[config.mk]
export PLATFORM = asap7
export DESIGN_NAME = serial_hadd_adder
export DESIGN_NICKNAME = d
export VERILOG_FILES = /design/src/rtl/serial_hadd_adder.sv
export SDC_FILE = /design/constraint.sdc
export NUM_CORES = 1
export LEC_CHECK = 0
export ABC_AREA = 1
export BUFFER_PORTS_ARGS = -buffer_cell BUFx2_ASAP7_75t_R
export CAP_MARGIN = 10
export CORE_MARGIN = 1
export CORE_UTILIZATION = 52
export CORNER = BC
export DETAILED_ROUTE_END_ITERATION = 8
export PLACE_DENSITY = 0.76
export SYNTH_ARGS = -nofsm -noshare
export SYNTH_HDL_FRONTEND = slang
export SYNTH_SLANG_ARGS = --single-unit
[constraint.sdc]
# times in ps, capacitances in fF
create_clock -name clk -period 145 [get_ports clk]
set_clock_uncertainty 20 [all_clocks]
set_input_delay 21.75 -clock clk [delete_from_list [all_inputs] [get_ports clk]]
set_output_delay 21.75 -clock clk [all_outputs]
set_load 0.5 [all_outputs]
[src/rtl/serial_hadd_adder.sv]
// Bit-serial N-bit adder: one bit slice per cycle through two half-adder cells plus an OR, with a registered carry.
// Accept-to-valid latency is NBITS cycles; the result holds under out_rdy backpressure and no new pair is taken until it transfers.
module serial_hadd_adder #(
  parameter int NBITS = 8
) (
  input  logic             clk,
  input  logic             reset,
  input  logic             in_val,
  output logic             in_rdy,
  input  logic [NBITS-1:0] in_a,
  input  logic [NBITS-1:0] in_b,
  output logic             out_val,
  input  logic             out_rdy,
  output logic [NBITS-1:0] out_sum,
  output logic             out_cout
);

  typedef enum logic [1:0] {IDLE, CALC, DONE} state_t;

  localparam int             CW   = (NBITS > 1) ? $clog2(NBITS) : 1;
  localparam logic [CW-1:0]  LAST = CW'(NBITS - 1);

  state_t           state_q;
  logic [NBITS-1:0] a_q, b_q, sum_q;
  logic [NBITS-1:0] sum_d;
  logic             carry_q, carry_d, cout_q;
  logic [CW-1:0]    cnt_q;

  logic s1, c1, sum_bit, c2;

  // Two half adders and an OR make up one full-adder slice.
  assign s1      = a_q[0] ^ b_q[0];
  assign c1      = a_q[0] & b_q[0];
  assign sum_bit = s1 ^ carry_q;
  assign c2      = s1 & carry_q;
  assign carry_d = c1 | c2;

  // New bit enters at the MSB so bit 0 reaches out_sum[0] after NBITS shifts.
  always_comb begin
    sum_d            = sum_q >> 1;
    sum_d[NBITS-1]   = sum_bit;
  end

  always_ff @(posedge clk or negedge reset) begin
    if (!reset) begin
      state_q <= IDLE;
      a_q     <= '0;
      b_q     <= '0;
      sum_q   <= '0;
      carry_q <= 1'b0;
      cout_q  <= 1'b0;
      cnt_q   <= '0;
    end else begin
      case (state_q)
        IDLE: begin
          if (in_val) begin
            a_q     <= in_a;
            b_q     <= in_b;
            carry_q <= 1'b0;
            cnt_q   <= '0;
            state_q <= CALC;
          end
        end
        CALC: begin
          a_q     <= a_q >> 1;
          b_q     <= b_q >> 1;
          carry_q <= carry_d;
          sum_q   <= sum_d;
          cnt_q   <= cnt_q + 1'b1;
          if (cnt_q == LAST) begin
            cout_q  <= carry_d;
            state_q <= DONE;
          end
        end
        DONE: begin
          if (out_rdy) state_q <= IDLE;
        end
        default: state_q <= IDLE;
      endcase
    end
  end

  assign in_rdy   = (state_q == IDLE) && reset;
  assign out_val  = (state_q == DONE);
  assign out_sum  = sum_q;
  assign out_cout = cout_q;

endmodule

[asap7_excerpts/config.mk]
# Excerpt of asap7/config.mk
# The design's config.mk overrides what is set with ?=.
export DONT_USE_CELLS          = *x1p*_ASAP7* *xp*_ASAP7*
export DONT_USE_CELLS          += SDF* ICG*
export IO_PLACER_H             ?= M4
export IO_PLACER_V             ?= M5
export MIN_ROUTING_LAYER       ?= M2
export MIN_CLK_ROUTING_LAYER   ?= M4
export MAX_ROUTING_LAYER       ?= M7
[asap7_excerpts/tech.lef]
# Excerpt of asap7/lef/asap7_tech_1x_201209.lef
LAYER M1
  TYPE ROUTING ;
  DIRECTION VERTICAL ;
  PITCH 0.036 ;
  WIDTH 0.018 ;
END M1
LAYER M2
  TYPE ROUTING ;
  DIRECTION HORIZONTAL ;
  WIDTH 0.018 ;
  PITCH 0.045 0.036 ;
END M2
LAYER M3
  TYPE ROUTING ;
  DIRECTION VERTICAL ;
  PITCH 0.036 ;
  WIDTH 0.018 ;
END M3
LAYER M4
  TYPE ROUTING ;
  DIRECTION HORIZONTAL ;
  PITCH 0.048 ;
  WIDTH 0.024 ;
END M4
LAYER M5
  TYPE ROUTING ;
  DIRECTION VERTICAL ;
  PITCH 0.048 ;
  WIDTH 0.024 ;
END M5
LAYER M6
  TYPE ROUTING ;
  DIRECTION HORIZONTAL ;
  PITCH 0.064 ;
  WIDTH 0.032 ;
END M6
LAYER M7
  TYPE ROUTING ;
  DIRECTION VERTICAL ;
  PITCH 0.064 ;
  WIDTH 0.032 ;
  TYPE ROUTING ;
  DIRECTION VERTICAL ;
END M7
# Excerpt of asap7/lef/asap7sc7p5t_28_R_1x_220121a.lef
SITE asap7sc7p5t
  CLASS CORE ;
  SIZE 0.054 BY 0.270 ;
END asap7sc7p5t
[asap7_excerpts/setRC.tcl]
# Excerpt of asap7/setRC.tcl
# Resistance in kohm and capacitance in fF, per um of wire. Final timing uses extracted values instead.
set_layer_rc -layer M2 -resistance 4.62311E-02 -capacitance 1.84542E-01
set_layer_rc -layer M3 -resistance 3.63251E-02 -capacitance 1.53955E-01
set_layer_rc -layer M4 -resistance 2.03083E-02 -capacitance 1.89434E-01
set_layer_rc -layer M5 -resistance 1.93005E-02 -capacitance 1.71593E-01
set_layer_rc -layer M6 -resistance 1.18619E-02 -capacitance 1.76146E-01
set_layer_rc -layer M7 -resistance 1.25311E-02 -capacitance 1.47030E-01
set_wire_rc -signal -resistance 3.23151E-02 -capacitance 1.73323E-01
set_wire_rc -clock -resistance 5.13971E-02 -capacitance 1.44549E-01
[asap7_excerpts/cells.lib]
/* Parts of the Liberty data used for synthesis and timing (excerpt, values as in the source). It
   holds, for a selection of cell families, the type with the most total area after synthesis of run
   1. Some cells of the worst setup path after layout of run 1 are included. Delay tables are given
   for some arcs of that path, cut to the rows and columns near its slews and loads. Further tables
   are examples, with their first few index points only. All files have the units and conditions of
   the first. Other cells, attributes and tables are omitted. */
/* asap7/lib/NLDM/asap7sc7p5t_AO_RVT_FF_nldm_211120.lib.gz */
library (asap7sc7p5t_AO_RVT_FF_nldm_211120) {
  delay_model : table_lookup;
  capacitive_load_unit (1,ff);
  leakage_power_unit : "1pW";
  time_unit : "1ps";
  voltage_unit : "1V";
  nom_temperature : 0;
  nom_voltage : 0.77;
  operating_conditions (PVT_0P77V_0C) {
    process : 1;
    temperature : 0;
    voltage : 0.77;
  }
  cell (AOI21x1_ASAP7_75t_R) {
    area : 0.11664;
    leakage_power () {
      value : 80.7926;
    }
    pin (Y) {
      direction : output;
      function : "(!A1 * !B) + (!A2 * !B)";
      max_capacitance : 23.04;
    }
    pin (A1) {
      direction : input;
      capacitance : 1.23979;
    }
    pin (A2) {
      direction : input;
      capacitance : 1.08977;
    }
    pin (B) {
      direction : input;
      capacitance : 1.24162;
    }
  }
}
/* asap7/lib/NLDM/asap7sc7p5t_INVBUF_RVT_FF_nldm_220122.lib.gz */
library (asap7sc7p5t_INVBUF_RVT_FF_nldm_211120) {
  lu_table_template (delay_template_7x7_x1) {
    variable_1 : input_net_transition;
    variable_2 : total_output_net_capacitance;
  }
  cell (BUFx6f_ASAP7_75t_R) {
    area : 0.1458;
    pin (Y) {
      direction : output;
      function : "A";
      max_capacitance : 184.32;
      timing () {
        related_pin : "A";
        timing_sense : positive_unate;
        timing_type : combinational;
        cell_rise (delay_template_7x7_x1) {
          index_1 ("5, 10");
          index_2 ("2.88, 5.76");
          values ( \
            "11.1796, 12.8783", \
            "12.7552, 14.4453" \
          );
        }
      }
    }
    pin (A) {
      direction : input;
      capacitance : 1.33316;
    }
  }
  cell (INVx1_ASAP7_75t_R) {
    area : 0.04374;
    leakage_power () {
      value : 32.6162;
    }
    pin (Y) {
      direction : output;
      function : "!A";
      max_capacitance : 46.08;
    }
    pin (A) {
      direction : input;
      capacitance : 0.683716;
    }
  }
  cell (INVx6_ASAP7_75t_R) {
    area : 0.11664;
    pin (Y) {
      direction : output;
      function : "!A";
      max_capacitance : 368.64;
      timing () {
        related_pin : "A";
        timing_sense : negative_unate;
        timing_type : combinational;
        cell_rise (delay_template_7x7_x1) {
          index_1 ("5, 10");
          index_2 ("5.76, 11.52");
          values ( \
            "5.78069, 8.4546", \
            "7.34842, 10.0956" \
          );
        }
      }
    }
    pin (A) {
      direction : input;
      capacitance : 3.86653;
    }
  }
}
/* asap7/lib/NLDM/asap7sc7p5t_OA_RVT_FF_nldm_211120.lib.gz */
library (asap7sc7p5t_OA_RVT_FF_nldm_211120) {
  cell (OAI21x1_ASAP7_75t_R) {
    area : 0.11664;
    leakage_power () {
      value : 91.5746;
    }
    pin (Y) {
      direction : output;
      function : "(!A1 * !A2) + (!B)";
      max_capacitance : 46.08;
    }
    pin (A1) {
      direction : input;
      capacitance : 1.23921;
    }
    pin (A2) {
      direction : input;
      capacitance : 1.07892;
    }
    pin (B) {
      direction : input;
      capacitance : 1.37889;
    }
  }
}
/* asap7/lib/NLDM/asap7sc7p5t_SIMPLE_RVT_FF_nldm_211120.lib.gz */
library (asap7sc7p5t_SIMPLE_RVT_FF_nldm_250407) {
  lu_table_template (delay_template_7x7) {
    variable_1 : input_net_transition;
    variable_2 : total_output_net_capacitance;
  }
  power_lut_template (power_template_7x7) {
    variable_1 : input_transition_time;
    variable_2 : total_output_net_capacitance;
  }
  cell (NAND3x1_ASAP7_75t_R) {
    area : 0.16038;
    cell_leakage_power : 109.163;
    leakage_power () {
      value : 109.163;
    }
    pin (Y) {
      direction : output;
      function : "(!A) + (!B) + (!C)";
      max_capacitance : 46.08;
      internal_power () {
        related_pin : "C";
        rise_power (power_template_7x7) {
          index_1 ("5, 10");
          index_2 ("0.72, 1.44, 2.88");
          values ( \
            "1.21546, 1.2178, 1.21915", \
            "1.19615, 1.19833, 1.20364" \
          );
        }
      }
    }
    pin (A) {
      direction : input;
      capacitance : 1.42068;
    }
    pin (B) {
      direction : input;
      capacitance : 1.38196;
    }
    pin (C) {
      direction : input;
      capacitance : 1.33341;
    }
  }
  cell (NOR2x2_ASAP7_75t_R) {
    area : 0.1458;
    pin (Y) {
      direction : output;
      function : "(!A * !B)";
      max_capacitance : 92.16;
      timing () {
        related_pin : "B";
        timing_sense : negative_unate;
        timing_type : combinational;
        cell_fall (delay_template_7x7) {
          index_1 ("5, 10");
          index_2 ("1.44, 2.88");
          values ( \
            "5.86813, 7.70801", \
            "7.20706, 9.18673" \
          );
        }
      }
    }
    pin (A) {
      direction : input;
      capacitance : 2.10831;
    }
    pin (B) {
      direction : input;
      capacitance : 2.22658;
    }
  }
}
/* asap7/lib/NLDM/asap7sc7p5t_SEQ_RVT_FF_nldm_220123.lib */
library (asap7sc7p5t_SEQ_RVT_FF_nldm_220123) {
  lu_table_template (delay_template_7x7) {
    variable_1 : input_net_transition;
    variable_2 : total_output_net_capacitance;
  }
  power_lut_template (passive_power_template_7x1) {
    variable_1 : input_transition_time;
  }
  cell (DFFASRHQNx1_ASAP7_75t_R) {
    area : 0.37908;
    leakage_power () {
      value : 190.671;
    }
    pin (QN) {
      direction : output;
      function : "IQN";
      max_capacitance : 46.08;
      timing () {
        related_pin : "CLK";
        timing_sense : non_unate;
        timing_type : rising_edge;
        cell_fall (delay_template_7x7) {
          index_1 ("10, 20, 40, 80");
          index_2 ("0.72, 1.44, 2.88");
          values ( \
            "38.0546, 41.9779, 48.2945", \
            "40.8568, 44.7739, 51.0991", \
            "45.0069, 48.9207, 55.2367", \
            "50.5199, 54.4289, 60.7485" \
          );
        }
      }
    }
    pin (CLK) {
      direction : input;
      capacitance : 0.503152;
      internal_power () {
        when : "(!D * !RESETN * !SETN * !QN)";
        rise_power (passive_power_template_7x1) {
          index_1 ("5, 10");
          values ( \
            "0.3345, 0.32966" \
          );
        }
      }
    }
    pin (D) {
      direction : input;
      capacitance : 0.623429;
    }
    pin (RESETN) {
      direction : input;
      capacitance : 0.802909;
    }
    pin (SETN) {
      direction : input;
      capacitance : 1.16446;
    }
    ff (IQN,IQNN) {
      clear : "!SETN";
      clocked_on : "CLK";
      next_state : "!D";
      preset : "!RESETN";
    }
  }
}
Use of the excerpt's cells after synthesis of run 1:

Instances and area
* DFFASRHQNx1: count 31, area of all instances 11.751 um^2
* NAND3x1: count 15, area of all instances 2.406 um^2
* OAI21x1: count 17, area of all instances 1.983 um^2
* INVx1: count 45, area of all instances 1.968 um^2
* AOI21x1: count 15, area of all instances 1.750 um^2
* NOR2x2: count 12, area of all instances 1.750 um^2
* BUFx6f: count 2, area of all instances 0.292 um^2
* types not in the excerpt (17): count 68, area of all instances 6.517 um^2
* total: count 205, area of all instances 28.416 um^2

Worst setup path after layout of run 1, arc by arc:

With extracted wires. A load is pins plus wire; the timer also models wire resistance, so a delay can differ from the table's value at that load.

* path type: register to output
* clock arrival at the launching flip-flop: 36.4 ps

Arc by arc
* DFFASRHQNx1: pins CLK->QN, transitions rise->fall, wire delay to the input 0.0 ps, input transition 21.3 ps, fanout 2, load capacitance 2.10 fF, arc delay 47.9 ps
* BUFx6f: pins A->Y, transitions fall->fall, wire delay to the input 0.1 ps, input transition 23.2 ps, fanout 2, load capacitance 5.47 fF, arc delay 18.4 ps
* INVx6: pins A->Y, transitions fall->rise, wire delay to the input 0.7 ps, input transition 9.1 ps, fanout 2, load capacitance 3.15 fF, arc delay 5.7 ps
* BUFx6f: pins A->Y, transitions rise->rise, wire delay to the input 0.3 ps, input transition 6.0 ps, fanout 2, load capacitance 3.08 fF, arc delay 11.6 ps
* NOR2x2: pins B->Y, transitions rise->fall, wire delay to the input 0.3 ps, input transition 6.5 ps, fanout 1, load capacitance 0.95 fF, arc delay 5.6 ps
* BUFx3: pins A->Y, transitions fall->fall, wire delay to the input 0.1 ps, input transition 9.6 ps, fanout 1, load capacitance 0.62 fF, arc delay 12.7 ps

* arrival: 139.9 ps
* data required time: 103.2 ps
* setup slack: -36.7 ps

==> results of run 1 <==
-- area by class of cell --
type | instances | area [sq um] | area share
Tie cell | 31 | 1.36 | 0.0324
Tap cell | 54 | 1.57 | 0.0377
Multi-Input combinational cell | 114 | 13.9 | 0.333
Clock buffer | 6 | 0.437 | 0.0105
Clock inverter | 1 | 0.0729 | 0.00174
Inverter | 47 | 2.19 | 0.0523
Timing Repair Buffer | 112 | 10.5 | 0.251
Sequential cell | 31 | 11.8 | 0.281
-- worst paths after layout --
path	slack (ps)	end	cells after the start	from
max in group asynchronous	77	a_q[6]	4	reset
max	-37	out_val	5	state_q[0]
min reg2reg	23	b_q[7]	1	b_q[7]
min	1	b_q[3]	6	in_b[3]
min in group asynchronous	5	out_sum[3]	4	reset
max reg2reg	-36	a_q[6]	6	state_q[0]
-- worst register-to-register path, stage delays in order (launching register included) --
cell and delay [ps]:
DFFASRHQNx1 48, BUFx6f 18, BUFx6f 13, AOI21x1 23, BUFx6f 24, NOR2x2 12
AOI21x1 9
-- what timing repair did --
item | 4_1_cts | 5_1_grt
endpoints found under the setup margin | 41 | 42
gates resized for setup | 34 | 14
setup buffers | 25 | 1
hold buffers | 30 | 0
hold endpoints to repair | 51 | 0
cloned | 4 | 1
pin swaps | 3 | 5
-- cells by family after synthesis --
logic type / after synthesis / synth area share
compound gates: 46 / 0.183
xor+xnor: 1 / 0.00564
fa+ha+maj: 1 / 0.00718
buf+inv: 59 / 0.118
flops: 31 / 0.414
other cells: 1 / 0.00154
simple gates: 66 / 0.271
-- synthesized netlist by cell type --
master	number	area, sq um
NOR2x2	12	1.75
OAI21x1	17	1.98
AND3x1	2	0.175
NAND2x1	21	1.84
TIEHIx1	1	0.0437
OA21x2	1	0.102
NAND3x1	15	2.41
AND2x2	1	0.0875
FAx1	1	0.204
BUFx4f	4	0.467
INVx2	1	0.0583
NAND2x2	1	0.146
OAI22x1	4	0.583
BUFx3	2	0.175
INVx5	1	0.102
AO21x1	9	0.787
XNOR2x2	1	0.160
DFFASRHQNx1	31	11.8
AOI21x1	15	1.75
INVx1	45	1.97
NOR2x1	13	1.14
BUFx6f	2	0.292
BUFx2	4	0.292
NOR3x1	1	0.160
-- flip-flops by register name, indices dropped and copies added, names as in the netlist --
signal,count
cnt_q,3
state_q,2
out_sum,8
b_q,8
a_q,8
carry_q,1
out_cout,1
-- layer usage --
metal	up-vias	wire length [microns]	global-route usage
M4	28	49	0.0205
M7	-	0	0
M2	1173	183	0.164
M5	0	22	0.0263
M3	112	293	0.174
M6	0	0	0
M1	862	-	-
-- stage by stage --
stage,setup TNS (ps),hold slack [ps],cell area (sq um),utilization,total power (uW)
final,-1008,1.02,41.8,0.781,2520
after detailed placement,-450,13.7,34.8,0.650,1950
after global placement,-407,13.9,34.8,0.650,1940
after CTS,-969,0.664,41.2,0.769,2450
after global routing,-1182,0.188,41.8,0.781,2600
after floorplan,-399,-15.2,29.8,-,1700
-- power breakdown --
part           total (uW)  switching, uW  internal, uW  leakage, uW
logic                1700            865           835       0.0192
registers             648            107           541      0.00362
clock network         168            109          58.9     0.000310
total                2520           1080          1440       0.0232
==> out/results.ini, run 1 <==
[sta]
maxSlewViolCount = 0
maxSlewHeadroom = 0.767
fmax_mhz = 5500
worst_pin_slew_ps = 74.5
fin_ws_ps = -36.7
post-route-period-util = 1.25
hold_violations = 0
post-route-min-period_ps = 182
rsz0062_at_grt = yes
setup_viol_count_final = 40

[grt]
grt_use_total = 0.0797
overflow = 0
grt_pass1_wl_microns = 906
first_global_vias = 2108
grt_start_max_net_pins = 32

[worst_setup_path]
crit_top_cell = BUFx6f
required_ps = 103
cp.arrival_ps = 140
cp-end-kind = output pin
crit_type = flip-flop to output pin
startpoint_type = flip-flop
critPathMaxStageDelay_ps = 48
critPathBufInv = 4
cpMaxStageDelayCell = DFFASRHQNx1
cp_max_fo = 2
crit_chain = BUFx6f -> INVx6 -> BUFx6f -> NOR2x2 -> BUFx3
cp_top_family = buffers and inverters

[floorplan]
rows = 27
core_area_sq_um = 53.5
die_w_microns = 9.39
die_h_microns = 9.39
ioPinCount = 31
initial_core_util = 0.531
die_area_sq_um = 88.2

[routing]
postRouteAntennaNets = 0
drc = 0
drt_wl_total_microns = 549
drtIter0Drc = 17
via_count = 2175
drt-wirelength-per-cell_microns = 1.39
first_pass_iters = 2
avgViaCountPerCell = 5.49

[clocking]
clk_latency_ps = 37
cts_buffer_depth = 2
cts_sinks = 31
htree_levels = 2
clk_pin_slew_worst_paths_ps = 21
numCtsBuffers = 5
cts_root_buf = BUFx2
cts_tree = built

[layout]
drive_above_1_share = 0.436
antenna_cells = 0
fin_nets = 363
fill_cells = 246
mostFrequentLayoutCells = BUFx2, INVx1, BUFx3, DFFASRHQNx1, TIEHIx1
fin_cells = 396
mostFrequentLayoutCell = BUFx2
syn_to_final_growth_pct = 47.1

[placement]
dp_hpwl_microns = 342
dp_slack_ps = -18.6
gp_routability_congestion = 0.520
place_inst = 329
port_buffers = 30

[run_status]
outcome = complete, but fails checks
violations = setup timing

[power]
power_density_nw_per_um2 = 60200
ir_worst_vdd_v = 0.0135
leakage_uw = 0.0232

[yosys]
syn_area_per_cell_sq_um = 0.139
synth_warnings = 1
yosysUniqueCellTypes = 24
ys_seq_area_frac = 0.414
postSynthCellCount = 205
mappedNetlistArea_sq_um = 28.4
ys_ff_latch = 31

[worst_hold_path]
hold_path.class = primary input to flip-flop

[job]
cap_violations = 0

Power figures use the tool's default switching activity.
==> inputs of run 2 (changes only) <==
--- a/config.mk
+++ b/config.mk
@@ -10,7 +10,7 @@
 export CAP_MARGIN = 10
-export CORE_MARGIN = 1
-export CORE_UTILIZATION = 52
+export CORE_MARGIN = 3
+export CORE_UTILIZATION = 62
 export CORNER = BC
 export DETAILED_ROUTE_END_ITERATION = 8
-export PLACE_DENSITY = 0.76
+export PLACE_DENSITY = 0.84
 export SYNTH_ARGS = -nofsm -noshare
==> constraint.sdc (replaced) <==
# times in ps, capacitances in fF
create_clock -name clk -period 225 [get_ports clk]
set_clock_uncertainty 20 [all_clocks]
set_input_delay 33.75 -clock clk [delete_from_list [all_inputs] [get_ports clk]]
set_output_delay 33.75 -clock clk [all_outputs]
set_load 1 [all_outputs]
==> out/results.ini, run 2 (synthesis gave the netlist of run 1 again) <==
[placement]
dp_hpwl_microns = 382  ; +12%
port_buffers = 30  ; unchanged
dp_slack_ps = 40.3  ; +58.9 ps
gp_routability_congestion = 0.517  ; -0.71%
post_dp_cell_area_sq_um = 32.9  ; -5.3%

[routing]
first_pass_iters = 3  ; +1
drc = 0  ; unchanged
via_count = 1869  ; -14%
drtIter0Drc = 36  ; +19
postRouteAntennaNets = 0  ; unchanged
avgViaCountPerCell = 5.53  ; +0.68%
drt-wirelength-per-cell_microns = 1.51  ; +9.1%
drt_wl_total_microns = 511  ; -6.9%

[clocking]
numCtsBuffers = 5  ; unchanged
cts_tree = built
htree_levels = 2  ; unchanged
clk_latency_ps = 38  ; about the same
clk_pin_slew_worst_paths_ps = 22  ; about the same
cts_root_buf = BUFx2
cts_buffer_depth = 2  ; unchanged
cts_sinks = 31  ; unchanged

[power]
ir_worst_vdd_v = 0.00939  ; -30%
power_density_nw_per_um2 = 37900  ; -37%
leakage_uw = 0.0165  ; -29%

[sta]
worst_pin_slew_ps = 74.0  ; -0.481 ps
maxSlewViolCount = 0  ; unchanged
post-route-min-period_ps = 215
rsz0062_at_grt = no
fmax_mhz = 4650
maxSlewHeadroom = 0.769  ; +0.00150
hold_slack_ps = 0.813  ; -0.208 ps
hold_violations = 0  ; unchanged
fin_setup_tns_ps = 0  ; +1008 ps
fin_ws_ps = 10.2  ; +46.9 ps
setup_viol_count_final = 0  ; -100%
post-route-period-util = 0.955

[floorplan]
core_area_sq_um = 43.4  ; -19%
die_w_microns = 12.8  ; +36%
rows = 24  ; -11%
die_area_sq_um = 163  ; +85%
ioPinCount = 31  ; unchanged
die_h_microns = 12.8  ; +36%
initial_core_util = 0.655  ; +0.124

[worst_setup_path]
required_ps = 171  ; +68 ps
startpoint_type = flip-flop
cp_max_fo = 9  ; +7
cpMaxStageDelayCell = DFFASRHQNx1
r2r_start = state_q[0]
cp-end-kind = output pin
crit_chain = BUFx3 -> AND3x1 -> BUFx2
startpoint = state_q[1]
critPathMaxStageDelay_ps = 58  ; +10 ps
crit_type = flip-flop to output pin
cp.arrival_ps = 161  ; +21 ps

[grt]
grt_pass1_wl_microns = 841  ; -7.2%
grt_use_total = 0.0391  ; -0.0406
grt_start_max_net_pins = 32  ; unchanged
first_global_vias = 1794  ; -15%
overflow = 0  ; unchanged

[layout]
drive_above_1_share = 0.293  ; -0.143
fill_cells = 200  ; -19%
fin_nets = 310  ; -15%
syn_to_final_growth_pct = 24.2
fin_area_sq_um = 35.3  ; -16%
utilization = 0.814  ; +0.0330
mostFrequentLayoutCells = BUFx2, INVx1, DFFASRHQNx1, TIEHIx1, NAND2x1
mostFrequentLayoutCell = BUFx2
antenna_cells = 0  ; unchanged

[job]
cap_violations = 0  ; unchanged

[run_status]
outcome = completed

[worst_hold_path]
hold_path.class = primary input to flip-flop
min-delay-start = in_b[2]

-- run 2: metal layers --
metal / up-vias / global-route usage / wire, microns
M1: 757 / - / -
M2: 990 / 0.0797 / 165
M3: 99 / 0.0724 / 252
M4: 23 / 0.0217 / 57
M5: 0 / 0.0182 / 35
M6: 0 / 0 / 0
M7: - / 0 / 0
-- run 2: cell type report --
cell class,instances,area (sq um),area share
multi-input combinational,114,13.3,0.376
sequential,31,11.8,0.333
timing repair buffer,59,4.55,0.129
inverter,47,2.13,0.0603
tap,48,1.40,0.0397
tie,31,1.36,0.0384
clock buffer,7,0.773,0.0219
clock inverter,1,0.0729,0.00207
-- run 2: worst paths after layout --
kind,slack [ps],end,depth (start not counted)
setup / recovery,10,in_rdy,3
hold reg to reg,18,carry_q,1
setup reg to reg,29,cnt_q[2],6
max in group asynchronous,159,cnt_q[0],3
hold / removal,0.8,b_q[2],5
min in group asynchronous,5,b_q[3],3
-- run 2: report_power, final --
part,switching (uW),leakage (uW),internal (uW)
Combinational,453,0.0122,298
Clock,75.4,0.000647,82.0
Sequential,80.8,0.00362,349
Total,609,0.0165,729
-- run 2: stage by stage --
step	power, uW	cells
final	1340	338
after global routing	1390	338
after CTS	1340	335
after detailed placement	1170	310
after global placement	1160	310
after floorplan	1100	235
-- run 2: worst max-delay path, delay by kind of cell (launching register included) --
kind / cells / cell delay, ps
AND/OR/NAND/NOR: 1 / 21
buffers and inverters: 2 / 43
flip-flops: 1 / 58
-- run 2: repair_timing --
item / CTS / global route
setup endpoints to repair: 2 / 2
setup buffers: 1 / 2
hold endpoints to repair: 45 / 2
cloned: 0 / 0
hold buffers: 16 / 2
gates resized for setup: 1 / 0
==> inputs of run 3 (changes only) <==
RECOVER_POWER = 25   (was not set)
==> out/results.ini, run 3 (synthesis gave the netlist of run 1 again) <==
[power]
power_density_nw_per_um2 = 37900  ; about the same
sw_frac_of_total = 0.455  ; about the same
p_int_uw = 729  ; about the same
leakage_uw = 0.0165  ; -0.13%
pwr-share-seq = 0.321  ; about the same
p_clk_frac = 0.118  ; about the same
ir_worst_vdd_v = 0.00939  ; about the same
switching_power_uw = 609  ; about the same
p_comb_frac = 0.562  ; about the same

[grt]
grt_use_total = 0.0391  ; unchanged
first_global_vias = 1794  ; unchanged
overflow = 0  ; unchanged
grt_start_max_net_pins = 32  ; unchanged
grt_pass1_wl_microns = 841  ; unchanged

[sta]
fmax_mhz = 4650  ; unchanged
worst_pin_slew_ps = 104  ; +29.5 ps
maxSlewHeadroom = 0.676  ; -0.0922
maxSlewViolCount = 0  ; unchanged
setup_viol_count_final = 0  ; unchanged
post-route-min-period_ps = 215  ; unchanged
fin_ws_ps = 10.2  ; unchanged
rsz0062_at_grt = no
hold_violations = 0  ; unchanged
fin_setup_tns_ps = 0  ; unchanged
post-route-period-util = 0.955  ; unchanged

[worst_hold_path]
min-delay-start = in_b[2]
min_path_cells = 5  ; unchanged
whs_endpoint = b_q[2]
hold_path.class = primary input to flip-flop

[clocking]
clk_pin_slew_worst_paths_ps = 22  ; about the same
clk_latency_ps = 38  ; about the same
cts_tree = built
htree_levels = 2  ; unchanged
cts_root_buf = BUFx2
cts_sinks = 31  ; unchanged
numCtsBuffers = 5  ; unchanged
cts_buffer_depth = 2  ; unchanged

[worst_setup_path]
cp-end-kind = output pin
r2r_start = state_q[0]
crit_type = flip-flop to output pin
r2r_slack_ps = 29  ; about the same
ff2ff_path_depth = 6  ; unchanged
cp.arrival_ps = 161  ; about the same
cp_max_fo = 9  ; unchanged
startpoint_type = flip-flop
required_ps = 171  ; about the same
r2r-end = cnt_q[2]

[routing]
first_pass_iters = 3  ; unchanged
postRouteAntennaNets = 0  ; unchanged
drtIter0Drc = 36  ; unchanged
drc = 0  ; unchanged
drt-wirelength-per-cell_microns = 1.51  ; unchanged
avgViaCountPerCell = 5.53  ; unchanged
via_count = 1869  ; unchanged
drt_wl_total_microns = 511  ; unchanged

[placement]
dp_slack_ps = 40.3  ; unchanged
port_buffers = 30  ; unchanged
post_dp_cell_area_sq_um = 32.9  ; unchanged
dp_hpwl_microns = 382  ; unchanged
gp_routability_congestion = 0.517  ; unchanged

[floorplan]
die_w_microns = 12.8  ; unchanged
core_area_sq_um = 43.4  ; unchanged
die_area_sq_um = 163  ; unchanged
ioPinCount = 31  ; unchanged
die_h_microns = 12.8  ; unchanged
rows = 24  ; unchanged
initial_core_util = 0.655  ; unchanged

[layout]
antenna_cells = 0  ; unchanged
mostFrequentLayoutCells = BUFx2, INVx1, DFFASRHQNx1, TIEHIx1, NAND2x1
fin_nets = 310  ; unchanged
fin_area_sq_um = 35.3  ; about the same
syn_to_final_growth_pct = 24.2  ; about the same
mostFrequentLayoutCell = BUFx2
drive_above_1_share = 0.293  ; unchanged

[job]
cap_violations = 0  ; unchanged

[run_status]
outcome = completed

-- run 3: changes by cell type in the layout (fill, tap and decap cells not counted) --
cell   delta
BUFx2     +1
BUFx3     -1
-- run 3: area by class of cell --
type                    instances  area (sq um)
multi-input cells             114          13.3
flip-flops and latches         31          11.8
fillers                       201          8.11
repair buffers                 59          4.53
inverters                      47          2.13
well taps                      48          1.40
tie cells                      31          1.36
clock buffers                   7         0.773
clock inverters                 1        0.0729
-- run 3: worst max-delay path, cell delays in order (launching register included) --
cell	delay, ps
DFFASRHQNx1	58
BUFx3	29
AND3x1	21
BUFx2	14
-- run 3: what timing repair did --
item                       in CTS  in global routing
hold endpoints to repair       45                  2
setup endpoints to repair       2                  2
resized for setup               1                  0
hold buffers                   16                  2
setup buffers                   1                  2
-- run 3: how the worst max path moves through the flow --
stage,slack [ps],cells after the start,from,to
floorplan,56,3,state_q[1],in_rdy
global placement,40,3,state_q[0],in_rdy
detailed placement,40,3,state_q[0],in_rdy
CTS,0.4,4,state_q[0],out_val
global route,3,3,state_q[1],in_rdy
finish,10,3,state_q[1],in_rdy
-- run 3: routing by layer --
layer	wire length, microns	share of wire	track usage
M6	0	0	0
M3	252	0.49	0.0724
M4	57	0.11	0.0217
M5	35	0.068	0.0182
M2	165	0.32	0.0797
M7	0	0	0
-- run 3: stage by stage --
step / power [uW] / cells / util / hold slack, ps
after floorplan: 1100 / 235 / - / -3.15
after global placement: 1160 / 310 / 0.759 / 17.2
after detailed placement: 1170 / 310 / 0.759 / 17.9
after CTS: 1340 / 335 / 0.808 / 0.0473
after global routing: 1390 / 338 / 0.813 / -0.230
final: 1340 / 338 / 0.813 / 0.813
-- run 3: power by group through the flow --
stage	Combinational (uW)	Sequential, uW	Clock (uW)
finish	751	429	157
global route	792	435	165
CTS	748	433	158
detailed placement	734	440	0
global placement	726	438	0
floorplan	676	420	0
